===== src/rtl/psram_dev_resp.sv =====
`default_nettype none
// psram_dev_resp: device-side responder for the octal-DDR PSRAM link, oversampling sck/ce/io/dqs on clk_i.
// Rev 1.0 - linear-burst read/write from an internal byte array, global reset with busy window.
module psram_dev_resp #(
  parameter int         DEPTH   = 256,
  parameter logic [7:0] RCMD    = 8'h20,
  parameter logic [7:0] WCMD    = 8'hA0,
  parameter logic [7:0] RSTCMD  = 8'hFF,
  parameter int         RLC     = 5,
  parameter int         WLC     = 5,
  parameter int         RST_CYC = 16
) (
  input  logic       clk_i,
  input  logic       rst_n_i,
  input  logic       psram_sck_i,
  input  logic       psram_ce_i,
  input  logic [7:0] psram_io_in_i,
  output logic [7:0] psram_io_out_o,
  output logic [7:0] psram_io_en_o,
  input  logic       psram_dqs_in_i,
  output logic       psram_dqs_out_o,
  output logic       psram_dqs_en_o,
  output logic       busy_o,
  output logic       cmd_err_o
);

  localparam int AW = $clog2(DEPTH);
  localparam int BW = $clog2(RST_CYC + 1);

  localparam logic [2:0] S_IDLE   = 3'd0;
  localparam logic [2:0] S_INST   = 3'd1;
  localparam logic [2:0] S_ADDR   = 3'd2;
  localparam logic [2:0] S_LATN   = 3'd3;
  localparam logic [2:0] S_WDATA  = 3'd4;
  localparam logic [2:0] S_RDATA  = 3'd5;
  localparam logic [2:0] S_IGNORE = 3'd6;
  localparam logic [2:0] S_BUSY   = 3'd7;

  logic [2:0]    state, state_nx;
  logic          sck_q, ce_q;
  logic [1:0]    cnt;
  logic [7:0]    inst0;
  logic [31:0]   addr;
  logic [7:0]    lat_cnt;
  logic          is_read, rst_flag;
  logic [BW-1:0] busy_cnt;
  logic [7:0]    mem [DEPTH];

  logic          rise, fall, act;
  logic          inst_rd, inst_wr, inst_rst, inst_ok;
  logic [AW-1:0] idx;

  assign rise     = psram_sck_i & ~sck_q;
  assign fall     = ~psram_sck_i & sck_q;
  // ce deasserted in the same cycle as an edge discards that edge
  assign act      = (rise | fall) & ~psram_ce_i;
  assign inst_rd  = (inst0 == psram_io_in_i) && (psram_io_in_i == RCMD);
  assign inst_wr  = (inst0 == psram_io_in_i) && (psram_io_in_i == WCMD);
  assign inst_rst = (inst0 == psram_io_in_i) && (psram_io_in_i == RSTCMD);
  assign inst_ok  = inst_rd | inst_wr | inst_rst;
  assign idx      = addr[AW-1:0];

  always_ff @(posedge clk_i or negedge rst_n_i) begin
    if (!rst_n_i) state <= S_IDLE;
    else          state <= state_nx;
  end

  always_comb begin
    state_nx = state;
    if (state == S_BUSY) begin
      if (busy_cnt == '0) state_nx = S_IDLE;
    end else if (psram_ce_i) begin
      state_nx = (state == S_IGNORE && rst_flag) ? S_BUSY : S_IDLE;
    end else begin
      case (state)
        // a fresh ce fall is required, so a select held low through BUSY is never decoded
        S_IDLE: if (ce_q) state_nx = S_INST;
        S_INST: if (act && cnt[0]) state_nx = (inst_ok && !inst_rst) ? S_ADDR : S_IGNORE;
        S_ADDR: if (act && cnt == 2'd3) state_nx = S_LATN;
        S_LATN: if (lat_cnt == 8'd0) state_nx = is_read ? S_RDATA : S_WDATA;
        default: ;
      endcase
    end
  end

  always_comb begin
    busy_o         = (state == S_BUSY);
    psram_io_en_o  = 8'h00;
    psram_dqs_en_o = 1'b0;
    if (!psram_ce_i && state == S_RDATA) begin
      psram_io_en_o  = 8'hFF;
      psram_dqs_en_o = 1'b1;
    end else if (!psram_ce_i && state == S_LATN && is_read) begin
      psram_dqs_en_o = 1'b1;
    end
  end

  always_ff @(posedge clk_i or negedge rst_n_i) begin
    if (!rst_n_i) begin
      sck_q           <= 1'b0;
      ce_q            <= 1'b1;
      cnt             <= 2'd0;
      inst0           <= 8'h00;
      addr            <= 32'h0;
      lat_cnt         <= 8'd0;
      is_read         <= 1'b0;
      rst_flag        <= 1'b0;
      busy_cnt        <= '0;
      cmd_err_o       <= 1'b0;
      psram_io_out_o  <= 8'h00;
      psram_dqs_out_o <= 1'b0;
    end else begin
      sck_q     <= psram_sck_i;
      ce_q      <= psram_ce_i;
      cmd_err_o <= 1'b0;
      case (state)
        S_IDLE: begin
          cnt      <= 2'd0;
          rst_flag <= 1'b0;
        end
        S_INST: if (act) begin
          if (!cnt[0]) begin
            inst0 <= psram_io_in_i;
            cnt   <= 2'd1;
          end else begin
            cnt       <= 2'd0;
            is_read   <= inst_rd;
            rst_flag  <= inst_rst;
            cmd_err_o <= ~inst_ok;
          end
        end
        S_ADDR: if (act) begin
          addr <= {addr[23:0], psram_io_in_i};
          cnt  <= cnt + 2'd1;
          if (cnt == 2'd3) lat_cnt <= is_read ? 8'(RLC) : 8'(WLC);
        end
        S_LATN: if (act && rise && lat_cnt != 8'd0) lat_cnt <= lat_cnt - 8'd1;
        S_WDATA: if (act) addr <= addr + 32'd1;
        S_RDATA: if (act) begin
          psram_io_out_o  <= mem[idx];
          psram_dqs_out_o <= ~psram_dqs_out_o;
          addr            <= addr + 32'd1;
        end
        S_IGNORE: if (psram_ce_i && rst_flag) begin
          busy_cnt <= BW'(RST_CYC - 1);
          rst_flag <= 1'b0;
        end
        S_BUSY: if (busy_cnt != '0) busy_cnt <= busy_cnt - 1'b1;
        default: ;
      endcase
      // dqs starts low so the first read byte drives it high
      if (state_nx != S_RDATA) begin
        psram_io_out_o  <= 8'h00;
        psram_dqs_out_o <= 1'b0;
      end
    end
  end

  always_ff @(posedge clk_i) begin
    if (state == S_WDATA && act && !psram_dqs_in_i) mem[idx] <= psram_io_in_i;
  end

endmodule
`default_nettype wire


===== config.mk =====
export PLATFORM = asap7
export DESIGN_NAME = psram_dev_resp
export DESIGN_NICKNAME = d
export VERILOG_FILES = /design/src/rtl/psram_dev_resp.sv
export SDC_FILE = /design/constraint.sdc
export NUM_CORES = 2
export LEC_CHECK = 0
export BUFFER_PORTS_ARGS = -buffer_cell BUFx2_ASAP7_75t_R
export CORE_UTILIZATION = 40
export CORNER = BC
export CTS_BUF_LIST = BUFx8_ASAP7_75t_R
export CTS_CLUSTER_DIAMETER = 30
export CTS_CLUSTER_SIZE = 28
export DETAILED_ROUTE_END_ITERATION = 16
export GPL_ROUTABILITY_DRIVEN = 0
export HOLD_SLACK_MARGIN = 10.0
export SETUP_SLACK_MARGIN = 50.0
export SLEW_MARGIN = 40
export SYNTH_ARGS = -nofsm -noshare
export SYNTH_HDL_FRONTEND = slang
export SYNTH_SLANG_ARGS = --single-unit

===== constraint.sdc =====
# times in ps, capacitances in fF
create_clock -name clk_i -period 295 [get_ports clk_i]
set_clock_uncertainty 15 [all_clocks]
set_input_delay 59 -clock clk_i [delete_from_list [all_inputs] [get_ports clk_i]]
set_output_delay 59 -clock clk_i [all_outputs]
set_load 2 [all_outputs]

==> impl_metrics.toml <==
[detailed_routing]
via_per_inst = 8.27
dr_total_vias = 98800
routed_wl_um = 36000
drtPass1Iterations = 5
drc_errors = 0
wl_m4_um = 3620
wl_m3_um = 17400
ant_nets = 0
wirelength_m2_um = 14500
drtIter0Drc = 2820
post_drt_wl_per_cell_um = 3.02

[finish]
fin_util_pct = 42.9
area_delta_synth_final_pct = 6.57
final_cells = 12000
drive_above_1_share_pct = 24.8
final_area_um2 = 1520
final_nets = 11300
antennaDiodeCount = 0
final_common_cell = "AO21x1"
final_cell_mix = "AO21x1, DFFHQNx1, NOR2x1"

[sta]
finalCritPeriodShare_pct = 116
fmax_mhz = 2930
tightest_slew_ps = 234
rsz0062_at_grt = "true"
setup_ws_ps = -46.4
holdWs_ps = 21.9
post-route-min-period_ps = 341
relSlewSlack_pct = 27.0
hold_viol = 0
finalSetupViolCount = 1023
drv_slew = 0

[clock_network]
cts_tree = "done"
htree_levels = 3
clk_pin_slew_ps = 26
cts_buffers = 84
cts_root_buffer = "BUFx8"
clockBufferDepth = 3
clkSinkCount = 2096
clock_latency_ps = 92

[yosys]
async_flop_share_pct = 2.29
yosysSeqAreaShare_pct = 43.1
synth-seq-cells = 2096
syn_area_um2 = 1430
syn_area_per_cell_um2 = 0.126
yosys_warnings = 1
synth_top_flop_cell = "DFFHQNx1"
synth.distinct_cells = 47
syn_inst = 11300

[global_routing]
overflow = 0
grt_pass1_wl_um = 51500
grt_pass1_vias = 84400
track_usage_pct = 10.8
grt_max_degree = 91

[place]
placed_area_um2 = 1450
place_inst = 11600
hpwl_um = 23700
port_buffers = 32

[power_and_ir_drop]
vdd.ir_drop.worst_mv = 6.44
p_per_area_nw_per_um2 = 11200
p_total_mw = 17.1
leakagePower_nw = 1130

[run]
cap_violations = 0

[critical_path]
crit_slowest_cell = "DFFASRHQNx1"
cpPeakStageDelay_ps = 53
crit_chain = "BUFx6f, BUFx12f, BUFx12f, BUFx6f, NAND2x1, OA211x2, OA33x2, OA21x2, AND4x1, OR5x1, OA31x2"
r2r_cells = 11
path_class = "flop to flop"
arrival_ps = 401
rr_endpoint = "psram_io_out_o[1]"
worstPathMaxFanout = 13
cp.required_ps = 354
timing.rr.start = "addr[1]"
rrSetupSlack_ps = -46
end_kind = "flop"
cp-start-kind = "flop"

[hold_path]
worstHoldStart = "lat_cnt[7]"
hold_path_end = "lat_cnt[7]"
hold_path_depth = 1
holdCritPathClass = "flop to flop"

[die]
die_h_um = 61.7
num_io_pins = 33
coreArea_um2 = 3540
die_area_um2 = 3810
fp.dieW_um = 61.7
initial_core_util_pct = 40.3
placementRows = 220

[run_status]
violations = "setup timing"
status = "complete, but fails checks"
-- worst max-delay path by stage --
stage | startpoint | to | cells after the start
2_1_floorplan | psram_sck_i | mem[201][5] | 11
3_3_place_gp | addr[0] | psram_io_out_o[4] | 9
3_5_place_dp | addr[0] | psram_io_out_o[4] | 9
4_1_cts | state[2] | psram_dqs_en_o | 6
5_1_grt | addr[1] | psram_io_out_o[1] | 11
6_report | addr[1] | psram_io_out_o[1] | 11
-- synth_stat cells, types with 64 or more instances --
master | number | area, µm²
NOR2x1 | 2052 | 180
DFFHQNx1 | 2048 | 597
BUFx3 | 278 | 24.3
AND3x1 | 185 | 16.2
AND2x4 | 110 | 16.0
INVx1 | 967 | 42.3
OA211x2 | 939 | 110
AO21x1 | 2139 | 187
AND2x2 | 80 | 7.00
OR2x2 | 71 | 6.21
BUFx2 | 771 | 56.2
NAND2x1 | 1008 | 88.2
OAI21x1 | 64 | 7.46
OA33x2 | 205 | 29.9
-- what timing repair did --
item,4_1_cts,5_1_grt
setup endpoints to repair,2083,2092
hold buffers,51,0
pin swaps,57,35
hold endpoints to repair,389,0
setup buffers,41,44
gates resized for setup,345,254
cloned,35,27
-- report_power, final --
part	switching [mW]	internal [mW]
registers	0.0162	10.5
clock network	3.25	1.39
logic	0.864	1.03
total	4.13	13.0
-- state kept, by name, summed over array words and instances, names as in the netlist, 2 cells and up --
name,flops
addr,8
mem,2048
cnt,2
psram_io_out_o,8
state,3
lat_cnt,8
busy_cnt,5
inst0,8
-- kinds of logic (layout without fill, tap and decap cells) --
logic type / after synthesis / in the layout / synth area share (%)
compound gates: 3504 / 3504 / 24.8
buf+inv: 2063 / 1973 / 9.05
xor+xnor: 14 / 14 / 0.158
fa+ha+maj: 1 / 1 / 0.00919
flops: 2096 / 2096 / 43.1
other cells: 1 / 48 / 0.00306
simple gates: 3638 / 3657 / 22.9
-- layer usage --
| layer | up-vias | GRT usage [%] |
|---|---|---|
| M2 | 55600 | 26.9 |
| M1 | 37400 | - |
| M6 | 0 | 0 |
| M3 | 5519 | 21.9 |
| M4 | 316 | 2.25 |
| M7 | - | 0 |
| M5 | 2 | 1.24 |
-- critical path, delay by kind of cell (launching register included) --
family / cells / cell delay (ps)
buffers and inverters: 4 / 79
AOI/OAI and AO/OA: 4 / 82
and+or+nand+nor: 3 / 70
DFF: 1 / 53
-- final cells by class --
| cell class | instances | area, µm² |
|---|---|---|
| Timing Repair Buffer | 902 | 120 |
| Clock inverter | 14 | 0.787 |
| Inverter | 969 | 42.6 |
| Tie cell | 48 | 2.10 |
| Tap cell | 662 | 19.3 |
| Multi-Input combinational cell | 7176 | 706 |
| Clock buffer | 88 | 15.4 |
| Fill cell | 16600 | 2020 |
| Sequential cell | 2096 | 615 |
-- stage by stage --
step / setup TNS (ps) / worst slack, ps
3_5_place_dp: -26003 / -35.1
3_3_place_gp: -24608 / -35.1
4_1_cts: -1341 / -36.7
6_report: -15116 / -46.4
2_1_floorplan: 0 / 7.63
5_1_grt: -18577 / -48.1
No activity file was read; power rests on OpenSTA's default activity.
